**src/rtl/hammer_sprite_loader.sv**
```systemverilog
// Hammer sprite loader: unpacks a byte stream of palette codes into sprite RAM pixel writes.
// Optional build macro HAMMER_LDR_CHROMA_SKIP_EN suppresses writes of chroma-key code 0.
module hammer_sprite_loader #(
    parameter int unsigned ADDR = 10,
    parameter int unsigned PW   = 4,
    parameter int unsigned BW   = 8
) (
    input  logic            clk,
    input  logic            reset,
    input  logic            start,
    input  logic [ADDR-1:0] base_addr,
    input  logic [ADDR:0]   len,
    input  logic            abort,
    input  logic [BW-1:0]   s_data,
    input  logic            s_valid,
    output logic            s_ready,
    output logic            we,
    output logic [ADDR-1:0] addr_w,
    output logic [PW-1:0]   pixel_in,
    output logic            busy,
    output logic            done
);

`ifdef HAMMER_LDR_CHROMA_SKIP_EN
    localparam bit ChromaSkip = 1'b1;
`else
    localparam bit ChromaSkip = 1'b0;
`endif

    typedef enum logic [2:0] {StIdle, StFetch, StWrLo, StWrHi, StFin} state_e;

    state_e          state_q, state_d;
    logic [ADDR-1:0] ptr_q, ptr_d;
    logic [ADDR:0]   rem_q, rem_d;
    logic [PW-1:0]   hi_q, hi_d;
    logic            we_q, we_d;
    logic [ADDR-1:0] addr_q, addr_d;
    logic [PW-1:0]   pix_q, pix_d;

    logic            wr_go;
    logic [ADDR-1:0] wr_addr;
    logic [PW-1:0]   wr_pix;
    logic            last_pix;

    assign last_pix = (rem_q == (ADDR+1)'(1));

    always_comb begin
        state_d = state_q;
        ptr_d   = ptr_q;
        rem_d   = rem_q;
        hi_d    = hi_q;
        we_d    = 1'b0;
        addr_d  = addr_q;
        pix_d   = pix_q;
        wr_go   = 1'b0;
        wr_addr = ptr_q;
        wr_pix  = s_data[PW-1:0];

        unique case (state_q)
            StIdle: begin
                if (start) begin
                    if (len != '0) begin
                        ptr_d   = base_addr;
                        rem_d   = len;
                        state_d = StFetch;
                    end else begin
                        state_d = StFin;
                    end
                end
            end
            StFetch: begin
                if (s_valid) begin
                    hi_d    = s_data[BW-1:PW];
                    wr_go   = 1'b1;
                    state_d = StWrLo;
                end
            end
            StWrLo: begin
                ptr_d = ptr_q + 1'b1;
                rem_d = rem_q - 1'b1;
                if (last_pix) begin
                    state_d = StFin;
                end else begin
                    wr_go   = 1'b1;
                    wr_addr = ptr_q + 1'b1;
                    wr_pix  = hi_q;
                    state_d = StWrHi;
                end
            end
            StWrHi: begin
                ptr_d   = ptr_q + 1'b1;
                rem_d   = rem_q - 1'b1;
                state_d = last_pix ? StFin : StFetch;
            end
            StFin:   state_d = StIdle;
            default: state_d = StIdle;
        endcase

        // The write on the bus during an abort cycle lands; nothing after it is issued.
        if (abort && state_q != StIdle) begin
            state_d = StIdle;
            wr_go   = 1'b0;
        end

        // Write port is registered one stage ahead so it appears in WR_LO/WR_HI.
        if (wr_go && (!ChromaSkip || wr_pix != '0)) begin
            we_d   = 1'b1;
            addr_d = wr_addr;
            pix_d  = wr_pix;
        end
    end

    always_ff @(posedge clk or posedge reset) begin
        if (reset) begin
            state_q <= StIdle;
            ptr_q   <= '0;
            rem_q   <= '0;
            hi_q    <= '0;
            we_q    <= 1'b0;
            addr_q  <= '0;
            pix_q   <= '0;
        end else begin
            state_q <= state_d;
            ptr_q   <= ptr_d;
            rem_q   <= rem_d;
            hi_q    <= hi_d;
            we_q    <= we_d;
            addr_q  <= addr_d;
            pix_q   <= pix_d;
        end
    end

    assign s_ready  = (state_q == StFetch);
    assign busy     = (state_q != StIdle);
    assign done     = (state_q == StFin);
    assign we       = we_q;
    assign addr_w   = addr_q;
    assign pixel_in = pix_q;

endmodule

```
**config.mk**
```make
export PLATFORM = asap7
export DESIGN_NAME = hammer_sprite_loader
export DESIGN_NICKNAME = d
export VERILOG_FILES = /design/src/rtl/hammer_sprite_loader.sv
export SDC_FILE = /design/constraint.sdc
export NUM_CORES = 1
export LEC_CHECK = 0
export BUFFER_PORTS_ARGS = -buffer_cell BUFx2_ASAP7_75t_R
export CAP_MARGIN = 20
export CORE_ASPECT_RATIO = 0.9
export CORE_MARGIN = 1
export CORE_UTILIZATION = 57
export CORNER = TC
export DETAILED_ROUTE_END_ITERATION = 10
export GPL_TIMING_DRIVEN = 0
export PLACE_DENSITY_LB_ADDON = 0.25
export REMOVE_ABC_BUFFERS = 1
export SYNTH_ARGS = -nofsm -noshare
export SYNTH_HDL_FRONTEND = slang
export SYNTH_SLANG_ARGS = --single-unit
export TNS_END_PERCENT = 50
```
**constraint.sdc**
```tcl
# times in ps, capacitances in fF
create_clock -name clk -period 370 [get_ports clk]
set_input_delay 37 -clock clk [delete_from_list [all_inputs] [get_ports clk]]
set_output_delay 37 -clock clk [all_outputs]
set_load 5 [all_outputs]
```
; ---- Yosys cells after proc, flatten, opt, wreduce, memory -nomap -nowiden
; Index checks and enable logic that the tools add are counted.
[word_totals]
register_bits = 43
in_bits = 34
[classes]
addsub = 2
n_eq_ne = 9
n_reduce_logical = 9
n_mux = 22
[ops]
columns = operator, n
row1 = $mux W10, 4
row2 = $mux W11, 2
row3 = $pmux W11 S2, 1
row4 = $pmux W10 S2, 1
row5 = $mux W3, 6
row6 = $pmux W3 S4, 1
row7 = $eq A11 B1 Y1 const B, 1
row8 = $reduce_bool A11 Y1, 1
row9 = $sub A11 B1 Y11 const B, 1
row10 = $add A10 B1 Y10 const B, 1
row11 = $mux W4, 2
row12 = $eq A3 B2 Y1 const B, 2
row13 = $mux W1, 4
row14 = $ne A2 B2 Y1 const B, 2
row15 = $reduce_and A2 Y1, 2
row16 = $eq A3 B1 Y1 const B, 1
row17 = $eq A3 B3 Y1 const B, 1
row18 = $logic_not A3 Y1, 1
row19 = $ne A3 B2 Y1 const B, 1
row20 = $ne A3 B3 Y1 const B, 1
row21 = $reduce_and A3 Y1, 1
row22 = $reduce_bool A3 Y1, 1
row23 = $pmux W1 S2, 1
row24 = $reduce_bool A2 Y1, 1
row25 = other kinds (2), 2

; ---- Longest topological paths before layout
; Gate-level depths: netlist of the first run.
[logic_depth]
word_depth = 5
depth_mapped = 10
ltp_nobuf = 7

; ---- Least setup slack after synthesis of the first run
; OpenSTA, ideal clock, no wires.
[synth_timing]
path_kind = reg2reg
start = register state_q[1]
end = register addr_q[1] (netlist: addr_w[1])
arrival_time_ps = 275.5
required_time_ps = 341.5
period_less_slack_ps = 304.0
setup_time_ps = 28.5
slack_ps = 66.0
path_stages_with_launch = 10
path_cell_list = DFFASRHQNx1 > NAND2x2 > OR2x2 > BUFx6f > INVx6 > AO221x1 > BUFx6f > AO21x2 > BUFx12f > AOI22x1
[synth_between]
elab_chain_len = 3
[synth_rtl]
columns = item, line_no
row1 = from (decl), 32  ; state_e state_q, state_d;
row2 = from (signal assigned), 115  ; state_q <= StIdle;
row3 = from (signal assigned), 123  ; state_q <= state_d;
row4 = $eq A3 B1 Y1, n/a
row5 = net s_ready, 16  ; output logic s_ready,
row6 = $pmux W1 S2, 59  ; unique case (state_q)
row7 = $mux W1, 100  ; if (abort && state_q != StIdle) begin
row8 = to (signal assigned), 128  ; addr_q <= addr_d;
row9 = to (decl), 37  ; logic [ADDR-1:0] addr_q, addr_d;
; The timed path passes the listed nets, and every way through them passes these cells.
; A chain may end at the register's enable or synchronous reset.

; ---- Worst setup path in the final report of the first run
[layout_timing]
start = register state_q[1]
end = register addr_q[2] (netlist: addr_w[2])
[layout_between]
elab_chain_len = 3
[layout_rtl]
columns = item, line_no
row1 = "$eq A3 B2 Y1, or another cell as far along", 59
row2 = $pmux W1 S2 or $logic_and A1 B1 Y1 (tied branches), "59, 100"
row3 = $mux W1, 100
; Several ways; a longest one is shown, not always the timed one.

==> results of run 1 <==
[cell usage in the layout, fill, tap and decap left out, types with 7 or more instances in the layout]
cell	instances
INVx1_ASAP7_75t_R	37
OAI22x1_ASAP7_75t_R	8
DFFASRHQNx1_ASAP7_75t_R	43
NAND2x1_ASAP7_75t_R	8
AND3x1_ASAP7_75t_R	10
AO22x1_ASAP7_75t_R	18
AOI22x1_ASAP7_75t_R	10
OR3x1_ASAP7_75t_R	12
BUFx2_ASAP7_75t_R	64
AO21x1_ASAP7_75t_R	31
AOI21x1_ASAP7_75t_R	8
OR4x1_ASAP7_75t_R	11
OA211x2_ASAP7_75t_R	7
AND2x2_ASAP7_75t_R	7
OA21x2_ASAP7_75t_R	10
TIEHIx1_ASAP7_75t_R	43
NOR2x1_ASAP7_75t_R	10
[cells in the mapped netlist, drive strengths merged, types with 2 or more instances]
| master | count |
|---|---|
| DFFASRHQN | 43 |
| AO22 | 18 |
| OR4 | 11 |
| OA21 | 9 |
| OR5 | 2 |
| OR2 | 6 |
| OAI22 | 8 |
| OAI21 | 5 |
| OR3 | 12 |
| OA22 | 2 |
| AO21 | 32 |
| NOR2 | 10 |
| INV | 41 |
| NAND2 | 9 |
| AO32 | 5 |
| OA211 | 7 |
| AND2 | 7 |
| BUF | 20 |
| OA31 | 2 |
| AOI21 | 8 |
| AND3 | 11 |
| AND4 | 3 |
| AOI22 | 10 |
[sequential cells by signal, summed over array words and instances (netlist names)]
| register | count |
|---|---|
| state_q | 3 |
| rem_q | 11 |
| hi_q | 4 |
| ptr_q | 10 |
| we | 1 |
| addr_w | 10 |
| pixel_in | 4 |
[power groups by stage]
stage	Clock (uW)	Sequential (uW)	Combinational, uW
3_5_place_dp	0	311	518
3_3_place_gp	0	309	510
5_1_grt	85.5	306	569
6_report	81.3	301	545
2_1_floorplan	0	299	436
4_1_cts	81.4	306	520
[final cells by class]
class | instances | area (sq um)
tie | 43 | 1.88
clock inverter | 1 | 0.0729
tap | 58 | 1.69
inverter | 41 | 1.97
multi-input combinational | 184 | 20.0
sequential | 43 | 16.3
clock buffer | 7 | 0.744
fill | 381 | 20.7
timing repair buffer | 66 | 5.15
[metal layers]
| metal | vias to the layer above | track usage (%) | wire length (microns) | share of wire (%) |
|---|---|---|---|---|
| M7 | - | 0 | 0 | 0 |
| M6 | 0 | 0 | 0 | 0 |
| M5 | 0 | 3.78 | 42 | 5.0 |
| M4 | 45 | 2.84 | 93 | 11 |
| M3 | 235 | 18.5 | 412 | 49 |
| M2 | 1734 | 22.6 | 288 | 34 |
| M1 | 1184 | - | - | - |
[worst max-delay path: cells and delay by family (launching register included)]
family,cells,cell delay (ps)
buffers and inverters,1,35
AND/OR/NAND/NOR,2,70
AO/OA/AOI/OAI,3,155
flip-flops,1,89
[final timing paths]
kind	start	to	slack, ps
worst max-delay path	state_q[1]$_DFFE_PP0P_	addr_w[2]$_DFFE_PP0P_	7
worst min-delay path	reset	addr_w[8]$_DFFE_PP0P_	4
worst max register to register	state_q[1]$_DFFE_PP0P_	addr_w[2]$_DFFE_PP0P_	7
worst min register to register	rem_q[5]$_DFFE_PP0P_	rem_q[5]$_DFFE_PP0P_	55
max in group asynchronous	reset	ptr_q[0]$_DFFE_PP0P_	287
min in group clk	s_valid	state_q[0]$_DFFE_PP0P_	7
[cells by family after synthesis]
kind of cell,Yosys count
compound gates,108
other cells,1
flops,43
buf+inv,61
simple gates,73
xor+xnor,1
[metrics by stage]
step | power, uW | hold slack (ps)
floorplan | 735 | 42.2
global placement | 819 | 56.5
detailed placement | 828 | 57.1
CTS | 908 | 6.29
global route | 961 | 3.47
finish | 928 | 4.20
[timing repair]
item / CTS / global route
cloned: 1 / 1
setup endpoints to repair: 40 / 34
endpoints found under the hold margin: 24 / 0
resized for setup: 3 / 0
pin swaps: 1 / 0
hold buffers: 8 / 0
setup buffers: 0 / 6
==> implementation parameters, run 1 <==
Parameter                              Value

Run status
  Result of the run    complete, no violations

Pwr
  Share of power burned in combinational logic    58.8%
  Switching pwr    426 uW
  Leakage Power    0.0304 uW
  Peak supply drop    4.41 mV
  Pwr/cell area    19400 nW/um^2
  Part of the total power dissipated in the clock network    8.8%
  Internal portion of total power    502 uW
  Net switching share of the total power    45.9%
  Seq pwr share    32.5%

Finish
  Area delta synth->final    19.8%
  Share of layout cells above drive strength 1    30.9%
  Antenna Cells    0
  Non-Filler Cell Area, Final    47.8 sq um
  Net count, final    418
  Count of placed standard cells in the final layout, fillers left out    443
  Utilization after layout    69.8%

Timing
  Post-layout min period    363 ps
  Total negative slack    0 ps
  Pins Over Slew Limit    0
  Final period utilization    98.2%
  Final hold vios    0
  Upper clock frequency limit    2.75 GHz
  Worst Max-Slew Pin Slew    139 ps
  Final setup fails    0
  Final Skew    6.09 ps
  Max transition margin    56.6%
  RSZ-0062 raised after global routing    false
  Fin worst setup slack    6.80 ps

Setup path
  Type of the setup path with the least slack    flip-flop to flip-flop
  Crit path launch type    flip-flop
  Arrival @ worst endpoint    418 ps
  Worst Reg-to-Reg Cells    6
  Endpoint class of the critical path    flip-flop
  Cell-by-cell listing of the critical path    AND3x4 -> INVx4 -> NOR2x1 -> AO221x2 -> AO21x2 -> AO32x1
  Largest stage delay on the critical path    89 ps
  Required time at the worst-slack endpoint    425 ps
  CP max stage cell    DFFASRHQNx1_ASAP7_75t_R
  Maximum fanout along the worst path    25

Place
  Final HPWL from detailed placement    573 microns
  Post-DP Area    45.5 sq um
  Pre-CTS worst setup slack    -143 ps
  Count of buffers inserted at the top-level ports    51
  Placed instance count    419
  Routability cong.    0.542

Die
  Width of the die    10.8 microns
  Boundary Pins    52
  Total Die Area    107 sq um
  Starting utilization of the core area    58.2%
  Vert. Die Dim    9.94 microns
  Core Rows    29
  Core area    68.5 sq um

Global routing
  Total global routing overflow    0
  Maximum number of pins on one net before global-route repair    29
  Wire length of the first global-routing pass    1.34 mm
  Vias in the first global route    2941
  Global-route usage over all layers    9.68%

Synth
  Top cells by area in the synthesized netlist    DFFASRHQNx1_ASAP7_75t_R, AO21x1_ASAP7_75t_R, AO22x1_ASAP7_75t_R, INVx1_ASAP7_75t_R, AOI22x1_ASAP7_75t_R
  Post-Synthesis Cells    287
  Main combinational cell family by area after synthesis    compound AO/OA/AOI/OAI gates
  Basic-gate share of the synthesized area counting and, or, nand and nor cells    17.1%
  Part of the Yosys area used for sequential elements    40.9%
  Summed instance area of the synthesized netlist    39.9 sq um
  Area fraction in compound gates after synthesis    31.8%
  Dominant cell type by area after synthesis    DFFASRHQNx1_ASAP7_75t_R
  Share of synthesized cell area in full adder, half adder and majority cells    0%
  Synthesis Warnings    1
  Number of different library cells in the post-synthesis netlist    37
  Async set-reset flop share out of synthesis    100%
  Synth Flop Type    DFFASRHQNx1_ASAP7_75t_R
  Register bit total from synthesis    43
  Share of the synthesized area in the top cell type    40.9%
  Mapped Avg Cell Area    0.139 sq um
  Post-synthesis xor/xnor area fraction    0.402%

Clocking
  H-Tree Depth    2
  Max Buffers Root-to-Sink    2
  Later-pin clock latency in the skew report    57 ps
  Worst-path clk slew    42 ps
  Buffer cell driving the clock tree root    BUFx2_ASAP7_75t_R
  TritonCTS Buffers    5
  Count of clock tree sinks    43
  Clock tree from TritonCTS    built

Drt
  Number of DRC markers after the initial detailed-route iteration    112
  Total wirelength of the detailed-routed design    837 microns
  Antenna Violating Nets Remaining    0
  Routed len/inst    1.89 microns
  Via Count    3198
  Remaining DRCs    0
  Number of vias per cell after detailed routing    7.22
  First-pass DRT Iterations    4

Min path
  Class of the most critical hold timing path    input port to asynchronous set/reset pin

Flow run
  Reported max-cap violation count    0
No activity file was read; power rests on OpenSTA's default activity.
==> run 2, diff against run 1 <==
Clock period 370 ps to 340 ps, I/O delays scaled along.
==> run 2 against run 1 <==
Compared with the run above: via count increased by 2.0%; die area unchanged; largest power group unchanged; cell area rose by 1.1%; sequential share of layout area shrank 0.36 points; highest routed layer unchanged; first-iteration DRC count is 0.89% lower; combinational power is 12% higher; clock power grew 8.1%; global-route usage rose by 0.13 points; register-to-register slack worse by 5 ps.
==> implementation parameters, run 2 (synthesis gave the netlist of run 1 again) <==
Parameter                              Value

Timing
  Upper clock frequency limit    2.96 GHz (+7.5%)
  Worst Max-Slew Pin Slew    88.4 ps (-50.4 ps)
  Post-layout min period    338 ps (-25.4 ps)
  Final Skew    6.08 ps (-0.00518 ps)
  RSZ-0062 raised after global routing    true
  Max transition margin    72.4% (+16 points)
  Final hold vios    0 (unchanged)
  Pins Over Slew Limit    0 (unchanged)
  Final period utilization    99.4% (+1.2 points)
  Final setup fails    0 (unchanged)

Drt
  Via Count    3261 (+2.0%)
  Total wirelength of the detailed-routed design    841 microns (+0.48%)
  Remaining DRCs    0 (unchanged)
  Antenna Violating Nets Remaining    0 (unchanged)
  Number of DRC markers after the initial detailed-route iteration    111 (-0.89%)
  Routed len/inst    1.89 microns (about the same)
  Number of vias per cell after detailed routing    7.33 (+1.5%)
  First-pass DRT Iterations    2 (-2)

Finish
  Flip-flop count of the largest register after layout    11 (unchanged)
  Commonest non-fill, non-tap cell in the layout    BUFx2_ASAP7_75t_R
  Non-Filler Cell Area, Final    48.3 sq um (+1.1%)
  Utilization after layout    70.5% (+0.74 points)
  Net count, final    420 (+0.48%)
  Area delta synth->final    21.1%
  Share of layout cells above drive strength 1    31.5% (+0.62 points)
  Register containing the most flip-flops in the final layout    rem_q
  Most frequent cells in the layout    BUFx2_ASAP7_75t_R, DFFASRHQNx1_ASAP7_75t_R, TIEHIx1_ASAP7_75t_R, INVx1_ASAP7_75t_R, AO21x1_ASAP7_75t_R
  Antenna Cells    0 (unchanged)

Clocking
  H-Tree Depth    2 (unchanged)
  Max Buffers Root-to-Sink    2 (unchanged)
  Clock tree from TritonCTS    built
  Later-pin clock latency in the skew report    57 ps (about the same)
  Buffer cell driving the clock tree root    BUFx2_ASAP7_75t_R
  Worst-path clk slew    42 ps (about the same)
  Count of clock tree sinks    43 (unchanged)
  TritonCTS Buffers    5 (unchanged)

Setup path
  Cell-by-cell listing of the critical path    AND3x4 -> INVx6 -> OR2x2 -> OA211x2 -> AO22x1 -> AO22x1
  Endpoint class of the critical path    flip-flop
  Required time at the worst-slack endpoint    395 ps (-30 ps)
  Largest stage delay on the critical path    85 ps (-4 ps)
  Most frequent cell on the critical path    AO22x1_ASAP7_75t_R
  CP max stage cell    DFFASRHQNx1_ASAP7_75t_R
  Crit path launch type    flip-flop
  Critical R2R Capture    addr_w[0]$_DFFE_PP0P_
  Worst Reg-to-Reg Cells    6 (unchanged)
  Type of the setup path with the least slack    flip-flop to flip-flop
  Startpoint of the worst-slack reg-to-reg timing path    state_q[2]$_DFFE_PP0P_
  Slack of the worst reg-to-reg path    2 ps (-5 ps)
  Arrival @ worst endpoint    393 ps (-25 ps)
  Maximum fanout along the worst path    25 (unchanged)

Place
  Final HPWL from detailed placement    573 microns (unchanged)
  Post-DP Area    45.5 sq um (unchanged)
  Count of buffers inserted at the top-level ports    51 (unchanged)
  Routability cong.    0.542 (unchanged)

Global routing
  Maximum number of pins on one net before global-route repair    29 (unchanged)
  Global-route usage over all layers    9.81% (+0.13 points)
  Total global routing overflow    0 (unchanged)
  Vias in the first global route    2941 (unchanged)
  Wire length of the first global-routing pass    1.35 mm (+0.67%)

Pwr
  Leakage Power    0.0309 uW (+1.6%)
  Peak supply drop    5.03 mV (+14%)
  Pwr/cell area    21300 nW/um^2 (+9.6%)
  Total Power    1030 uW (+11%)

Die
  Core area    68.5 sq um (unchanged)
  Width of the die    10.8 microns (unchanged)
  Vert. Die Dim    9.94 microns (unchanged)
  Total Die Area    107 sq um (unchanged)
  Starting utilization of the core area    58.2% (unchanged)
  Core Rows    29 (unchanged)
  Boundary Pins    52 (unchanged)

Run status
  Result of the run    complete, no violations

Flow run
  Reported max-cap violation count    0 (unchanged)

Min path
  Class of the most critical hold timing path    input port to asynchronous set/reset pin
run 2: worst max-delay path: cells and delay by family, from the launching register on:
family / cells / cell delay, ps
AO/OA/AOI/OAI: 3 / 126
AND/OR/NAND/NOR: 2 / 92
buffers and inverters: 1 / 28
flip-flops: 1 / 85
run 2: stage by stage:
step / hold WS [ps] / instances / TNS (ps) / setup WS (ps)
2_1_floorplan: 39.2 / 309 / -3715 / -118
3_3_place_gp: 56.5 / 418 / -5645 / -167
3_5_place_dp: 55.9 / 419 / -5884 / -173
4_1_cts: 3.29 / 440 / 0 / 2.67
5_1_grt: 0.0839 / 445 / -5.60 / -5.60
6_report: 2.06 / 445 / 0 / 2.18
run 2: cell type report:
class                      instances  area [sq um]
tap                               58          1.69
sequential                        43          16.3
multi-input combinational        185          20.3
clock inverter                     1        0.0729
clock buffer                       7         0.744
tie                               43          1.88
timing repair buffer              67          5.35
fill                             376          20.2
inverter                          41          2.00
run 2: repair_timing:
action                                 4_1_cts  5_1_grt
gates resized for setup                      6        1
cloned                                       2        1
pin swaps                                    1        0
endpoints found under the hold margin       24        0
setup buffers                                3        4
setup endpoints to repair                   40       25
hold buffers                                 8        0
run 2: per-layer routing:
layer	up-vias	wire length [microns]	track usage (%)
M1	1190	-	-
M2	1770	281	23.0
M3	260	411	18.8
M4	41	105	2.84
M5	0	42	3.70
M6	0	0	0
M7	-	0	0
run 2: worst max path at each step:
stage / slack [ps] / startpoint / to
after global placement: -167 / state_q[0]$_DFFE_PP0P_ / addr_w[3]$_DFFE_PP0P_
after detailed placement: -173 / state_q[0]$_DFFE_PP0P_ / addr_w[8]$_DFFE_PP0P_
after floorplan: -118 / state_q[0]$_DFFE_PP0P_ / addr_w[3]$_DFFE_PP0P_
after CTS: 3 / state_q[2]$_DFFE_PP0P_ / rem_q[0]$_DFFE_PP0P_
after global routing: -6 / state_q[2]$_DFFE_PP0P_ / addr_w[0]$_DFFE_PP0P_
final: 2 / state_q[2]$_DFFE_PP0P_ / addr_w[0]$_DFFE_PP0P_
run 2: where the power goes:
group	internal, uW	switching (uW)	total, uW
combinational	268	343	611
clock	38.3	49.6	87.9
sequential	251	76.7	328
==> run 3, diff against run 2 <==
==> constraint.sdc (replaced) <==
# times in ps, capacitances in fF
create_clock -name clk -period 340 [get_ports clk]
set_input_delay 0 -clock clk [delete_from_list [all_inputs] [get_ports clk]]
set_output_delay 0 -clock clk [all_outputs]
set_load 5 [all_outputs]
==> run 3 against run 2 <==
Compared with the run above: register-to-register slack improved by 2 ps; global-route usage increased by 0.93 points; combinational power increased by 4.6%; hold slack improved by 4.0 ps; clock skew decreased by 0.40 ps; flip-flop and latch count unchanged; sequential power about the same; clock-buffer cell count unchanged; highest routed layer unchanged.
==> implementation parameters, run 3 (synthesis gave the netlist of run 1 again) <==
Parameter                              Value

Place
  Placed instance count    419 (unchanged)
  Final HPWL from detailed placement    573 microns (unchanged)
  Count of buffers inserted at the top-level ports    51 (unchanged)
  Post-DP Area    45.5 sq um (unchanged)
  Routability cong.    0.542 (unchanged)

Drt
  Antenna Violating Nets Remaining    0 (unchanged)
  M4 routed WL    106 microns (+0.95%)
  Total wirelength of the detailed-routed design    910 microns (+8.2%)
  Via Count    3539 (+8.5%)
  Sum of routed wire segments on M2    293 microns (+4.3%)
  Number of vias per cell after detailed routing    6.94 (-5.3%)
  First-pass DRT Iterations    4 (+2)
  Highest routed metal layer    M5
  Remaining DRCs    0 (unchanged)
  Routed len/inst    1.78 microns (-5.6%)
  Number of DRC markers after the initial detailed-route iteration    81 (-27%)
  Total M3 wirelength after detailed routing    474 microns (+15%)

Setup path
  Crit path launch type    flip-flop
  Maximum fanout along the worst path    25 (unchanged)
  Endpoint class of the critical path    flip-flop
  Required time at the worst-slack endpoint    381 ps (-14 ps)
  Arrival @ worst endpoint    377 ps (-15 ps)
  Type of the setup path with the least slack    flip-flop to flip-flop

Pwr
  Internal portion of total power    575 uW (+3.1%)
  Switching pwr    482 uW (+2.6%)
  Peak supply drop    5.49 mV (+9.0%)
  Part of the total power dissipated in the clock network    8.4% (-0.2 points)
  Pwr/cell area    19900 nW/um^2 (-6.2%)
  Leakage Power    0.0353 uW (+14%)
  Seq pwr share    31.1% (-0.8 points)
  Net switching share of the total power    45.6% (-0.12 points)
  Share of power burned in combinational logic    60.5% (+1.0 points)

Clocking
  H-Tree Depth    2 (unchanged)
  Worst-path clk slew    42 ps (about the same)
  Later-pin clock latency in the skew report    56 ps (about the same)
  Max Buffers Root-to-Sink    2 (unchanged)
  Buffer cell driving the clock tree root    BUFx2_ASAP7_75t_R
  TritonCTS Buffers    5 (unchanged)
  Clock tree from TritonCTS    built
  Count of clock tree sinks    43 (unchanged)

Die
  Width of the die    10.8 microns (unchanged)
  Total Die Area    107 sq um (unchanged)
  Core Rows    29 (unchanged)
  Boundary Pins    52 (unchanged)
  Vert. Die Dim    9.94 microns (unchanged)
  Core area    68.5 sq um (unchanged)
  Starting utilization of the core area    58.2% (unchanged)

Flow run
  Reported max-cap violation count    0 (unchanged)

Timing
  Pins Over Slew Limit    0 (unchanged)
  Worst Max-Slew Pin Slew    87.5 ps (-0.902 ps)
  Final hold vios    0 (unchanged)
  Post-layout min period    336 ps (-1.71 ps)
  Final Skew    5.68 ps (-0.402 ps)
  Final period utilization    98.9% (-0.50 points)
  Max transition margin    72.6% (+0.28 points)
  Upper clock frequency limit    2.98 GHz (+0.51%)
  Final setup fails    0 (unchanged)

Min path
  Class of the most critical hold timing path    input port to asynchronous set/reset pin

Finish
  Share of layout cells above drive strength 1    41.2% (+9.6 points)
  FILL cells    360 (-4.3%)
  Count of placed standard cells in the final layout, fillers left out    510 (+15%)
  Non-Filler Cell Area, Final    53.0 sq um (+9.7%)
  Antenna Cells    0 (unchanged)
  Most frequent cells in the layout    BUFx2_ASAP7_75t_R, DFFASRHQNx1_ASAP7_75t_R, TIEHIx1_ASAP7_75t_R, INVx1_ASAP7_75t_R, AO21x1_ASAP7_75t_R
  Net count, final    485 (+15%)
  Register containing the most flip-flops in the final layout    rem_q
  Flip-flop count of the largest register after layout    11 (unchanged)
  Commonest non-fill, non-tap cell in the layout    BUFx2_ASAP7_75t_R
  Area delta synth->final    32.8%

Global routing
  Wire length of the first global-routing pass    1.48 mm (+9.9%)
  Total global routing overflow    0 (unchanged)
  Global-route usage over all layers    10.7% (+0.93 points)
  Vias in the first global route    3310 (+13%)
  Maximum number of pins on one net before global-route repair    29 (unchanged)

Run status
  Result of the run    complete, no violations
run 3: cell types whose count changed in the layout (fill, tap and decap cells not counted):
cell / delta
INVx6_ASAP7_75t_R: -1
AO21x2_ASAP7_75t_R: -1
BUFx2_ASAP7_75t_R: +66
INVx8_ASAP7_75t_R: +1
BUFx6f_ASAP7_75t_R: -1
AO21x1_ASAP7_75t_R: +1
run 3: what timing repair did:
action | CTS | global route
endpoints found under the setup margin | 40 | 22
hold endpoints to repair | 68 | 0
pin swaps | 1 | 2
hold buffers | 74 | 0
cloned | 2 | 1
resized for setup | 6 | 1
setup buffers | 3 | 3
run 3: metrics by stage:
| step | worst slack (ps) | hold WS, ps | util (%) | setup TNS [ps] | total power [uW] |
|---|---|---|---|---|---|
| 2_1_floorplan | -118 | 5.19 | - | -3715 | 800 |
| 3_3_place_gp | -167 | 26.7 | 66.0 | -5611 | 892 |
| 3_5_place_dp | -173 | 21.9 | 66.5 | -5850 | 901 |
| 4_1_cts | 2.67 | 6.52 | 76.7 | 0 | 1030 |
| 5_1_grt | -4.85 | 5.11 | 77.4 | -7.98 | 1090 |
| 6_report | 3.89 | 6.02 | 77.4 | 0 | 1060 |
run 3: path summary, 6_finish.rpt:
| path | end | depth (start not counted) | slack [ps] | start |
|---|---|---|---|---|
| max in group asynchronous | rem_q[7]$_DFFE_PP0P_ | 6 | 284 | reset |
| min in group clk | ptr_q[1]$_DFFE_PP0P_ | 6 | 8 | base_addr[1] |
| min | addr_w[9]$_DFFE_PP0P_ | 6 | 6 | reset |
| max reg2reg | state_q[0]$_DFFE_PP0P_ | 6 | 4 | state_q[1]$_DFFE_PP0P_ |
| max | state_q[0]$_DFFE_PP0P_ | 6 | 4 | state_q[1]$_DFFE_PP0P_ |
| min reg2reg | rem_q[5]$_DFFE_PP0P_ | 1 | 55 | rem_q[5]$_DFFE_PP0P_ |
run 3: area by class of cell:
class / instances / area [sq um] / share of cell area [%]
multi-input combinational: 185 / 20.3 / 38.2
sequential: 43 / 16.3 / 30.8
timing repair buffer: 132 / 10.0 / 18.9
inverter: 41 / 2.03 / 3.82
tie: 43 / 1.88 / 3.55
tap: 58 / 1.69 / 3.19
clock buffer: 7 / 0.744 / 1.40
clock inverter: 1 / 0.0729 / 0.138
run 3: critical path, stage by stage (launching register included):
cell and delay [ps]:
DFFASRHQNx1_ASAP7_75t_R 85, AND3x4_ASAP7_75t_R 54, INVx8_ASAP7_75t_R 26, OR2x2_ASAP7_75t_R 34, OA211x2_ASAP7_75t_R 54, AO32x1_ASAP7_75t_R 37, BUFx2_ASAP7_75t_R 19
run 3: per-layer routing:
metal,vias to the layer above,track usage (%)
M1,1320,-
M2,1890,23.9
M3,287,22.4
M4,42,2.84
M5,0,3.15
M6,0,0
M7,-,0
run 3: power groups by stage:
stage / Clock (uW) / Sequential [uW] / Combinational (uW)
2_1_floorplan: 0 / 326 / 474
3_3_place_gp: 0 / 336 / 555
3_5_place_dp: 0 / 338 / 563
4_1_cts: 88.5 / 327 / 615
5_1_grt: 93.0 / 334 / 664
6_report: 88.3 / 329 / 639
